$ cat src/rtl/seq_detect_ctrl.sv
// Run-controlled, reconfigurable serial sequence detector.
// Holds pattern/length/overlap/threshold config, frames the x stream during RUN,
// pulses y on each match and counts matches until the threshold or a stop.
module seq_detect_ctrl #(
    parameter int unsigned PAT_W = 8,
    parameter int unsigned CNT_W = 8
) (
    input  logic             clk,
    input  logic             reset,
    input  logic             cfg_we,
    input  logic [PAT_W-1:0] cfg_pattern,
    input  logic [3:0]       cfg_len,
    input  logic             cfg_overlap,
    input  logic [CNT_W-1:0] cfg_thresh,
    input  logic             start,
    input  logic             stop,
    input  logic             x,
    input  logic             x_valid,
    output logic             y,
    output logic [CNT_W-1:0] match_count,
    output logic             busy,
    output logic             done,
    output logic             cfg_err
);

    typedef enum logic [1:0] {StIdle, StRun, StDone} state_e;

    localparam logic [4:0]       LenMax     = 5'(PAT_W);
    localparam logic [PAT_W-1:0] PatDefault = PAT_W'(8'b0000_1101);

    state_e             state_q, state_d;
    logic [PAT_W-1:0]   pat_q, pat_d;
    logic [3:0]         len_q, len_d;
    logic               ovl_q, ovl_d;
    logic [CNT_W-1:0]   thr_q, thr_d;
    logic               cfg_err_q, cfg_err_d;
    logic [PAT_W-1:0]   sh_q, sh_d;
    logic [3:0]         fill_q, fill_d;
    logic [CNT_W-1:0]   cnt_q, cnt_d;
    logic               y_q, y_d;

    logic [PAT_W-1:0]   sh_new;
    logic [PAT_W-1:0]   len_mask;
    logic [4:0]         fill_inc;
    logic [4:0]         len_ext;
    logic [CNT_W-1:0]   cnt_inc;
    logic               cfg_legal;
    logic               match;

    assign sh_new    = {sh_q[PAT_W-2:0], x};
    assign fill_inc  = {1'b0, fill_q} + 5'd1;
    assign len_ext   = {1'b0, len_q};
    assign cnt_inc   = (cnt_q == '1) ? cnt_q : cnt_q + 1'b1;
    assign cfg_legal = (cfg_len != 4'd0) && ({1'b0, cfg_len} <= LenMax);

    // Mask selecting the low len_q bits of pattern and shift register.
    always_comb begin
        len_mask = '0;
        for (int unsigned i = 0; i < PAT_W; i++) begin
            len_mask[i] = (5'(i) < len_ext);
        end
    end

    assign match = (fill_inc >= len_ext) && (((sh_new ^ pat_q) & len_mask) == '0);

    // Next-state: config latch, run sequencing, shift/fill/count updates.
    always_comb begin
        state_d   = state_q;
        pat_d     = pat_q;
        len_d     = len_q;
        ovl_d     = ovl_q;
        thr_d     = thr_q;
        cfg_err_d = cfg_err_q;
        sh_d      = sh_q;
        fill_d    = fill_q;
        cnt_d     = cnt_q;
        y_d       = 1'b0;

        unique case (state_q)
            StIdle, StDone: begin
                // Config is latched first so start sees the updated error flag.
                if (cfg_we) begin
                    if (cfg_legal) begin
                        pat_d     = cfg_pattern;
                        len_d     = cfg_len;
                        ovl_d     = cfg_overlap;
                        thr_d     = cfg_thresh;
                        cfg_err_d = 1'b0;
                    end else begin
                        cfg_err_d = 1'b1;
                    end
                end
                if (start && !cfg_err_d) begin
                    state_d = StRun;
                    sh_d    = '0;
                    fill_d  = '0;
                    cnt_d   = '0;
                end
            end
            StRun: begin
                if (stop) begin
                    // The bit sampled alongside stop is dropped.
                    state_d = StIdle;
                end else if (x_valid) begin
                    sh_d   = sh_new;
                    fill_d = (fill_inc >= len_ext) ? len_q : fill_inc[3:0];
                    if (match) begin
                        y_d   = 1'b1;
                        cnt_d = cnt_inc;
                        if (!ovl_q) begin
                            fill_d = '0;
                        end
                        if ((thr_q != '0) && (cnt_inc == thr_q)) begin
                            state_d = StDone;
                        end
                    end
                end
            end
            default: state_d = StIdle;
        endcase
    end

    // State and output registers with synchronous active-low reset.
    always_ff @(posedge clk) begin
        if (!reset) begin
            state_q   <= StIdle;
            pat_q     <= PatDefault;
            len_q     <= 4'd4;
            ovl_q     <= 1'b1;
            thr_q     <= '0;
            cfg_err_q <= 1'b0;
            sh_q      <= '0;
            fill_q    <= '0;
            cnt_q     <= '0;
            y_q       <= 1'b0;
        end else begin
            state_q   <= state_d;
            pat_q     <= pat_d;
            len_q     <= len_d;
            ovl_q     <= ovl_d;
            thr_q     <= thr_d;
            cfg_err_q <= cfg_err_d;
            sh_q      <= sh_d;
            fill_q    <= fill_d;
            cnt_q     <= cnt_d;
            y_q       <= y_d;
        end
    end

    assign y           = y_q;
    assign match_count = cnt_q;
    assign busy        = (state_q == StRun);
    assign done        = (state_q == StDone);
    assign cfg_err     = cfg_err_q;

endmodule

$ cat config.mk
export PLATFORM = ihp-sg13g2
export DESIGN_NAME = seq_detect_ctrl
export DESIGN_NICKNAME = d
export VERILOG_FILES = /design/src/rtl/seq_detect_ctrl.sv
export SDC_FILE = /design/constraint.sdc
export NUM_CORES = 1
export LEC_CHECK = 0
export ABC_AREA = 1
export BUFFER_PORTS_ARGS = -buffer_cell sg13g2_buf_1
export CORE_ASPECT_RATIO = 1.1
export CORE_MARGIN = 25
export CORE_UTILIZATION = 51
export DETAILED_ROUTE_END_ITERATION = 10
export GPL_TIMING_DRIVEN = 1
export PLACE_DENSITY = 0.73
export SLEW_MARGIN = 20
export SYNTH_ARGS = -nofsm -noshare
export SYNTH_HDL_FRONTEND = slang
export SYNTH_SLANG_ARGS = --single-unit
$ cat constraint.sdc
create_clock -name clk -period 1.7 [get_ports clk]
set_input_delay 0.17 -clock clk [delete_from_list [all_inputs] [get_ports clk]]
set_output_delay 0.17 -clock clk [all_outputs]
set_load 0.01 [all_outputs]
# After elaboration in Yosys (flattened, before gate mapping)
# Index checks and enable logic that the tools add are counted.
[word_totals]
register_bits = 44
elab_cells = 80
out_inout_bits = 12
in_bits = 28
[op_classes]
add_sub_neg = 2
n_bitwise = 5
n_reduce_logical = 16
eq_ne = 11
magnitude_cmp = 10
n_mux = 26
[op_table]
columns = ["operator", "n"]
rows = [
  ["8-bit 2-to-1 mux", 5],
  ["4-bit 2-to-1 mux", 6],
  ["3-bit by 4-bit < comparator with 1-bit output (first input constant)", 4],
  ["8-bit case mux with 2 select lines", 1],
  ["7-bit 2-to-1 mux", 2],
  ["7-bit case mux with 2 select lines", 1],
  ["2-bit 2-to-1 mux", 5],
  ["8-bit by 1-bit adder with 8-bit output (second input constant)", 1],
  ["8-bit AND", 1],
  ["8-bit == test", 1],
  ["8-bit == test (second input constant)", 1],
  ["8-bit zero test", 1],
  ["1-bit by 4-bit < comparator with 1-bit output (first input constant)", 2],
  ["2-bit by 4-bit < comparator with 1-bit output (first input constant)", 2],
  ["4-bit case mux with 2 select lines", 1],
  ["4-bit AND reduction", 2],
  ["8-bit nonzero test", 1],
  ["8-bit bitwise XOR", 1],
  ["2-bit inequality test (second input constant)", 3],
  ["3-bit by 2-bit inequality test with 1-bit output (second input constant)", 2],
  ["4-bit by 1-bit adder with 5-bit output (second input constant)", 1],
  ["5-bit by 4-bit >= comparator with 1-bit output", 1],
  ["5-bit AND reduction", 1],
  ["4-bit <= comparator (second input constant)", 1],
  ["other kinds (15)", 23],
]

# Depth between registers and ports, before layout
# Gate-level depths: netlist of the first run.
[depth]
ltp_word = 9
ltp_mapped = 15
mapped_depth_nobuf = 15

# Worst setup path before layout of the first run
# OpenSTA, ideal clock, no wires.
[synth_path]
path_kind = "register to register"
start = "reg cnt_q[0], in the netlist match_count[0]"
end = "reg state_q[1]"
path_buffers = 1
path_slack_ns = 0.361
path_stages_with_launch = 13
synth_period_minus_slack_ns = 1.339
arrival_ns = 1.216
path_cell_list = "dfrbpq_1 nand3_1 nor3_2 nand4_1 buf_4 nand2_2 xnor2_1 nand2_1 nor2_1 nand3_1 nand2_2 nand2_2 a21oi_2"
[synth_between]
elab_chain_len = 6
elab_cells_between_ends = 7
[synth_rtl]
columns = ["element", "line", "source"]
rows = [
  ["start, declared", "39", "logic [CNT_W-1:0] cnt_q, cnt_d;"],
  ["start signal, assigned", "145", "cnt_q <= cnt_d;"],
  ["8-bit by 1-bit adder with 8-bit output / 8-bit == test (equally long branches)", "53", "assign cnt_inc = (cnt_q == '1) ? cnt_q : cnt_q + 1'b1;"],
  ["8-bit 2-to-1 mux *", "53", ""],
  ["8-bit == test *", "113", "if ((thr_q != '0) && (cnt_inc == thr_q)) begin"],
  ["1-bit logical AND *", "113", ""],
  ["3-bit by 2-bit inequality test with 1-bit output (no source line) *", "--", ""],
  ["4-bit AND reduction (no source line) *", "--", ""],
  ["end signal, assigned", "126", "state_q <= StIdle;"],
  ["end signal, assigned", "137", "state_q <= state_d;"],
  ["end, declared", "31", "state_e state_q, state_d;"],
]
# Every way passes the cells marked *; elsewhere a longest branch is shown, timed or not.
# A chain may end at the register's enable or synchronous reset.

# Final worst setup path of the first run
[layout_path]
start = "reg cnt_q[1], in the netlist match_count[1]"
end = "reg state_q[1]"
# Same word-level chain as after synthesis.

==> impl_metrics.yaml, run 1 <==
sta:
  tightest_slew_ns: 0.234
  max_freq_mhz: 606
  final.period_utilization_pct: 97.0
  finalSetupViolCount: 0
  slew_viol_final: 0
  slew_headroom_pct: 90.7
  fin_crit_ns: 1.65
  finClkSkew_ns: 0.00505
  fin_hold_ws_ns: 0.129
  drv_fanout: 0
  finalHoldViolations: 0
global_route:
  grt_max_degree: 9
  grt_pass1_wl_um: 13600
  grt_antenna_before_repair: 0
  grt_usage_pct: 5.87
  grt_pass1_vias: 2298
  overflow: 0
drt:
  drt_iter0_drc: 186
  detail_route.wl_per_cell_um: 20.1
  antenna_left: 0
  drt-metal2-wl_um: 4690
  drc: 0
  wirelength_um: 8590
  vias: 2249
  dr.pass1.iters: 4
  viasPerCell: 5.25
  route.metal3.wl_um: 3730
  metal4_length_um: 170
floorplanning:
  std_cell_rows: 25
  dieArea_um2: 20700
  die_y_um: 148
  core-area_um2: 8390
  initial_core_util_pct: 53.4
  io_pins: 40
  die_w_um: 139
  taps: 0
clocking:
  clk_path_buf_depth: 2
  numCtsBuffers: 9
  h-tree-depth: 3
  cts_tree: "done"
  path_clk_slew_ns: 0.05
  cts_root_buf: "buf_4"
  clkLatencyLatePin_ns: 0.23
  numClockSinks: 44
power_and_ir_drop:
  power.density_nw_per_um2: 429
  vdd_ir_drop_max_v: 0.0125
  p_leak_nw: 203
logic_synthesis:
  syn_area_um2: 4480
  syn-mean-instance-area_um2: 14.1
  synth_cell_types: 25
  synth_seq_area_share_pct: 48.1
  yosysWarnings: 1
  synth-seq-cells: 44
  netlist_instances: 317
finish:
  regArea_um2: 2160
  multi_input_area_um2: 2020
  post_layout_nonfiller_instances: 428
  drive_gt1_share_pct: 6.78
  layout.nets: 454
  syn_to_final_growth_pct: 19.4
  antennaDiodeCount: 0
  num-fill-cells: 490
worst_setup_path:
  r2r_end: "state_q[1]"
  rr_worst_depth: 14
  cp.arrival_ns: 1.75
  start_kind: "flip-flop"
  critPathTopFamily: "simple AND/OR/NAND/NOR gates"
  slowest_delay_ns: 0.24
  crit_type: "flip-flop to flip-flop"
  path_buf_inv: 2
  crit_path_top_delay_cell: "dfrbpq_1"
  r2r_slack_ns: 0.05
  end_kind: "flip-flop"
  worstPathCellList: "nand3_1 > buf_4 > nor3_2 > nand4_1 > buf_2 > nand2_1 > nand2_1 > nand2_1 > nand2_2 > nor2_2 > nand3_1 > nand2_2 > nand2_2 > a21oi_2"
  path_max_fanout: 5
  r2r-start: "match_count[1]"
  required_ns: 1.80
outcome:
  status: "finished, final reports clean"
hold_path:
  min_from: "x_valid"
  holdPathStages: 3
  hold_end: "y"
  worst_hold_path_type: "input pin to flip-flop"
placement:
  io_buffers: 39
  post-place-cells: 409
  dp_hpwl_um: 6860
  gp_congestion: 0.498
job:
  drv_cap: 0
## cell usage in the layout (no fill, tap or decap), drive strengths merged
master	n
or3	1
nor2	35
nor2b	2
dfrbpq	44
buf	74
o21ai	45
or2	3
tiehi	44
nand4	1
nor3	11
nand2b	2
inv	43
nand3	10
xor2	6
xnor2	10
a21oi	48
nand2	49
## cell families after synthesis
| group | synth area share (%) |
|---|---|
| buffers and inverters | 6.69 |
| AND/OR/NAND/NOR | 20.9 |
| other | 0.162 |
| flip-flops | 48.1 |
| XOR/XNOR | 5.19 |
| AO/OA/AOI/OAI | 19.0 |
## report_power, final
group          switching [W]  internal [W]
registers          0.0000476       0.00150
clock network       0.000226      0.000201
logic               0.000200      0.000121
## tightest hold or removal path, cell delays in order
cell and delay [ns]:
buf_1 0.06, nand2_1 0.05, nor3_1 0.04
## registers in the layout (all words and copies together), names as in the netlist
signal / cells
thr_q: 8
fill_q: 4
pat_q: 8
ovl_q: 1
state_q: 2
sh_q: 7
cfg_err: 1
match_count: 8
y: 1
len_q: 4
## metrics by stage
step	power [W]	worst slack [ns]	utilization, %	setup TNS (ns)	area (um^2)
final	0.00229	0.0508	63.7	0	5350
after global routing	0.00240	-0.109	63.7	-0.160	5350
after CTS	0.00230	0.0707	63.0	0	5290
after detailed placement	0.00188	0.0911	61.2	0	5140
after global placement	0.00187	0.145	61.2	0	5140
after floorplan	0.00177	0.361	-	0	4790
## cells in the mapped netlist
cell       n  area share [%]
nor2_2     2            0.49
tiehi      1            0.16
xnor2_1   10             3.2
nand2b_1   2            0.41
nor3_1    10             2.0
or3_1      1            0.28
nand3_1   10             2.0
inv_4      1            0.24
a21oi_2    1            0.32
a21oi_1   47             9.5
nor2_1    33             5.3
nand2_2    8             1.9
buf_4      1            0.32
inv_2      1            0.16
nand2_1   41             6.6
or2_1      3            0.61
dfrbpq_1  44              48
xor2_1     6             1.9
nor3_2     1            0.36
nand4_1    1            0.24
buf_1      9             1.5
inv_1     37             4.5
nor2b_1    1            0.20
nor2b_2    1            0.28
o21ai_1   45             9.1
## area by class of cell
cell class                 instances  share of cell area [%]
multi-input combinational        223                    37.7
tie                               44                    5.97
clock inverter                     4                   0.407
timing repair buffer              65                    9.02
clock buffer                       9                    2.44
sequential                        44                    40.4
inverter                          39                    4.10
## timing repair
item | 4_1_cts | 5_1_grt
endpoints found under the setup margin | 0 | 2
setup buffers | 0 | 6
gates resized for setup | 0 | 4
hold buffers | 0 | 0
## per-layer routing
metal	share of wire (%)	up-vias	global-route usage (%)
Metal1	-	1243	-
Metal2	55	966	15.0
Metal3	43	40	9.22
Metal5	0	-	0
Metal4	2.0	0	0
## worst max path at each step
stage,startpoint,end,slack [ns],cells past startpoint
2_1_floorplan,match_count[0],state_q[1],0.36,12
3_3_place_gp,match_count[2],state_q[1],0.14,13
3_5_place_dp,match_count[2],state_q[1],0.09,13
4_1_cts,match_count[0],state_q[1],0.07,13
5_1_grt,match_count[1],state_q[1],-0.11,14
6_report,match_count[1],state_q[1],0.05,14
Power figures use the tool's default switching activity.
==> run 2, diff against run 1 <==
==> constraint.sdc (replaced) <==
create_clock -name clk -period 1.7 [get_ports clk]
set_input_delay 0 -clock clk [delete_from_list [all_inputs] [get_ports clk]]
set_output_delay 0 -clock clk [all_outputs]
set_load 0.01 [all_outputs]
==> impl_metrics.yaml, run 2 (synthesized netlist as in run 1, its figures left out) <==
placement:
  io_buffers: 39
  dp_hpwl_um: 6760
  pre_cts_ws_ns: 0.134
  gp_congestion: 0.497
finish:
  drive_gt1_share_pct: 6.22
  layout_common_cells: "buf_1, a21oi_1, o21ai_1"
  antennaDiodeCount: 0
  multi_input_area_um2: 2020
  num-fill-cells: 429
  layout.nets: 476
  postLayoutCoreUtil_pct: 68.0
  syn_to_final_growth_pct: 27.5
  regArea_um2: 2160
  final_common_cell: "buf_1"
clocking:
  path_clk_slew_ns: 0.04
  clkLatencyLatePin_ns: 0.23
  cts_root_buf: "buf_4"
  h-tree-depth: 3
  cts_tree: "done"
  numClockSinks: 44
  numCtsBuffers: 9
  clk_path_buf_depth: 2
drt:
  antenna_left: 0
  viasPerCell: 5.24
  dr.pass1.iters: 4
  wirelength_um: 8710
  route.metal3.wl_um: 3840
  detail_route.wl_per_cell_um: 19.3
  drc: 0
  metal4_length_um: 174
  vias: 2360
  drt-metal2-wl_um: 4690
  drt_iter0_drc: 104
sta:
  grt_setup_unrepaired: "false"
  slew_headroom_pct: 90.3
  final.period_utilization_pct: 90.9
  slew_viol_final: 0
  fin_crit_ns: 1.55
  finClkSkew_ns: 0.00409
  fin_hold_ws_ns: 0.00101
  finalSetupViolCount: 0
  finalHoldViolations: 0
  tns_ns: 0
  setup_slack_ns: 0.155
  max_freq_mhz: 647
  tightest_slew_ns: 0.244
  drv_fanout: 0
worst_setup_path:
  start_kind: "input pin"
  required_ns: 1.81
  end_kind: "flip-flop"
  crit_type: "input pin to flip-flop"
  path_max_fanout: 8
  cp.arrival_ns: 1.65
hold_path:
  worst_hold_path_type: "input pin to flip-flop"
power_and_ir_drop:
  vdd_ir_drop_max_v: 0.00464
  power.total_w: 0.00233
  power.density_nw_per_um2: 408
  p_leak_nw: 198
floorplanning:
  dieArea_um2: 20700
  core-area_um2: 8390
  taps: 0
  die_y_um: 148
  die_w_um: 139
  initial_core_util_pct: 53.4
  io_pins: 40
  std_cell_rows: 25
global_route:
  grt_pass1_wl_um: 14200
  grt_max_degree: 9
  grt_antenna_before_repair: 0
  grt_usage_pct: 6.10
  overflow: 0
  grt_pass1_vias: 2395
job:
  drv_cap: 0
outcome:
  status: "finished, final reports clean"
==> run 2: layer usage <==
metal,GRT usage (%),vias up,share of wire (%)
Metal4,0,0,2.0
Metal3,9.46,40,44
Metal5,0,-,0
Metal1,-,1293,-
Metal2,15.7,1027,54
==> run 2: cell type report <==
| type | instances | area share [%] |
|---|---|---|
| clock buffers | 9 | 2.29 |
| clock inverters | 4 | 0.381 |
| inverters | 39 | 3.84 |
| multi-input cells | 223 | 35.3 |
| flip-flops and latches | 44 | 37.8 |
| tie cells | 44 | 5.59 |
| repair buffers | 87 | 14.7 |
==> run 2: final timing paths <==
kind / slack [ns] / startpoint / endpoint / cells after the start
worst max-delay path: 0.15 / cfg_len[2] / pat_q[1] / 10
worst min-delay path: 0.001 / cfg_len[0] / len_q[0] / 3
worst max register to register: 0.17 / fill_q[0] / match_count[3] / 14
worst min register to register: 0.30 / pat_q[7] / pat_q[7] / 2
==> run 2: critical path, cell delays in order <==
cell	delay, ns
dlygate4sd3_1	0.36
buf_1	0.08
or3_1	0.14
nand2_1	0.04
nor2b_1	0.11
nand2_1	0.20
buf_1	0.19
o21ai_1	0.10
dlygate4sd3_1	0.40
a21oi_1	0.04
==> run 2: per-stage QoR <==
stage / std cells / area, um^2
6_report: 450 / 5710
5_1_grt: 450 / 5710
4_1_cts: 443 / 5650
3_5_place_dp: 407 / 5120
3_3_place_gp: 407 / 5120
2_1_floorplan: 360 / 4790
==> run 2: power by group <==
part,internal (W),switching [W]
registers,0.00150,0.0000463
clock network,0.000202,0.000234
logic,0.000149,0.000203
total,0.00185,0.000484
==> run 2: timing repair <==
action                     CTS  global route
setup endpoints to repair    0             2
hold buffers                23             0
setup buffers                0             7
gates resized for setup      0             4
hold endpoints to repair    22             0
==> run 3, diff against run 2 <==
==> constraint.sdc (replaced) <==
create_clock -name clk -period 1.9 [get_ports clk]
set_input_delay 0 -clock clk [delete_from_list [all_inputs] [get_ports clk]]
set_output_delay 0 -clock clk [all_outputs]
set_load 0.01 [all_outputs]
==> impl_metrics.yaml, run 3 (synthesized netlist as in run 1, its figures left out) <==
floorplanning:
  die_w_um: 139
  initial_core_util_pct: 53.4
  dieArea_um2: 20700
  core-area_um2: 8390
  std_cell_rows: 25
  taps: 0
  die_y_um: 148
  io_pins: 40
clocking:
  numClockSinks: 44
  path_clk_slew_ns: 0.05
  numCtsBuffers: 9
  h-tree-depth: 3
  clkLatencyLatePin_ns: 0.23
  cts_tree: "done"
  cts.repair.resized: 0
  clk_path_buf_depth: 2
  cts_root_buf: "buf_4"
placement:
  postPlaceCellArea_um2: 5120
  io_buffers: 39
  dp_hpwl_um: 7040
  gp_congestion: 0.499
drt:
  drt-metal2-wl_um: 5100
  route.metal3.wl_um: 3800
  wirelength_um: 9140
  metal4_length_um: 236
  antenna_left: 0
  drc: 0
  dr.pass1.iters: 4
  detail_route.wl_per_cell_um: 20.6
  drt_iter0_drc: 107
  highest_layer: "Metal4"
  viasPerCell: 5.33
  vias: 2360
sta:
  tns_ns: 0
  finalHoldViolations: 0
  slew_viol_final: 0
  drv_fanout: 0
  max_freq_mhz: 596
  slew_headroom_pct: 89.6
  fin_crit_ns: 1.68
  grt_setup_unrepaired: "false"
  tightest_slew_ns: 0.261
  finClkSkew_ns: 0.00474
  final.period_utilization_pct: 88.3
  finalSetupViolCount: 0
finish:
  drive_gt1_share_pct: 5.42
  regArea_um2: 2160
  antennaDiodeCount: 0
  num-fill-cells: 451
  final_design_area_no_fill_um2: 5660
  multi_input_area_um2: 2020
  layout.nets: 469
  final_common_cell: "buf_1"
  layout_common_cells: "buf_1, a21oi_1, o21ai_1"
  syn_to_final_growth_pct: 26.4
  postLayoutCoreUtil_pct: 67.5
worst_setup_path:
  cp.arrival_ns: 1.79
  path_max_fanout: 8
  crit_path_top_delay_cell: "dfrbpq_1"
  end_kind: "flip-flop"
  crit_type: "flip-flop to flip-flop"
  worstPathCellList: "nand3_1 > nor3_2 > nand4_1 > buf_1 > nand2_1 > nand2_1 > nand2_1 > nand2_2 > nor2_2 > nand3_1 > nand2_2 > nand2_2 > a21oi_2"
  slowest_delay_ns: 0.24
  required_ns: 2.01
  start_kind: "flip-flop"
power_and_ir_drop:
  p_leak_nw: 195
  p_comb_share_pct: 15.2
  swShare_pct: 21.1
  vdd_ir_drop_max_v: 0.00479
  p_switching_w: 0.000441
  power_frac_seq_pct: 66.0
  power.density_nw_per_um2: 370
  cellInternalPower_w: 0.00165
  clkPwrFrac_pct: 18.8
job:
  drv_cap: 0
global_route:
  grt_usage_pct: 6.30
  grt_pass1_wl_um: 14600
  overflow: 0
  grt_max_degree: 9
  grt_pass1_vias: 2387
  grt_antenna_before_repair: 0
hold_path:
  worst_hold_path_type: "input pin to flip-flop"
outcome:
  status: "finished, final reports clean"
run 3: cell types whose count changed in the layout (fill, tap and decap cells not counted):
cell,change
dfrbpq_2,-3
dfrbpq_1,+3
buf_2,-1
buf_1,-7
dlygate4sd3_1,+1
run 3: layout make-up:
cell class,instances,area share (%)
sequential,44,38.1
multi-input combinational,223,35.6
timing repair buffer,80,14.1
tie,44,5.64
inverter,39,3.88
clock buffer,9,2.31
clock inverter,4,0.385
run 3: layer usage:
layer	vias up	global-route usage (%)
Metal2	1041	16.6
Metal5	-	0
Metal4	0	0
Metal3	48	9.49
Metal1	1271	-
run 3: path summary, 6_finish.rpt:
kind	start	endpoint	slack [ns]	depth (start not counted)
worst max-delay path	match_count[2]	state_q[1]	0.22	13
worst min-delay path	cfg_len[0]	len_q[0]	0.02	3
worst max register to register	match_count[2]	state_q[1]	0.22	13
worst min register to register	thr_q[2]	thr_q[2]	0.31	2
run 3: critical path, delay by kind of cell, from the launching register on:
family,cells,cell delay [ns]
AO/OA/AOI/OAI,1,0.05
flip-flops,1,0.24
buffers and inverters,1,0.20
AND/OR/NAND/NOR,11,1.07
run 3: through the flow:
step	std cells	worst slack, ns	hold WS [ns]	total power [W]
floorplan	360	0.561	0.106	0.00159
global placement	406	0.308	0.204	0.00167
detailed placement	406	0.257	0.209	0.00168
CTS	442	0.233	0.00160	0.00210
global route	443	0.0996	0.00408	0.00219
finish	443	0.222	0.0163	0.00209
run 3: timing repair:
action,CTS,global route
hold endpoints to repair,23,1
hold buffers,23,1
setup buffers,0,0
run 3: power by group through the flow:
| stage | logic [W] | clock network [W] | registers (W) |
|---|---|---|---|
| floorplan | 0.000200 | 0 | 0.00139 |
| global placement | 0.000277 | 0 | 0.00139 |
| detailed placement | 0.000286 | 0 | 0.00140 |
| CTS | 0.000315 | 0.000405 | 0.00138 |
| global route | 0.000360 | 0.000442 | 0.00138 |
| finish | 0.000319 | 0.000393 | 0.00138 |
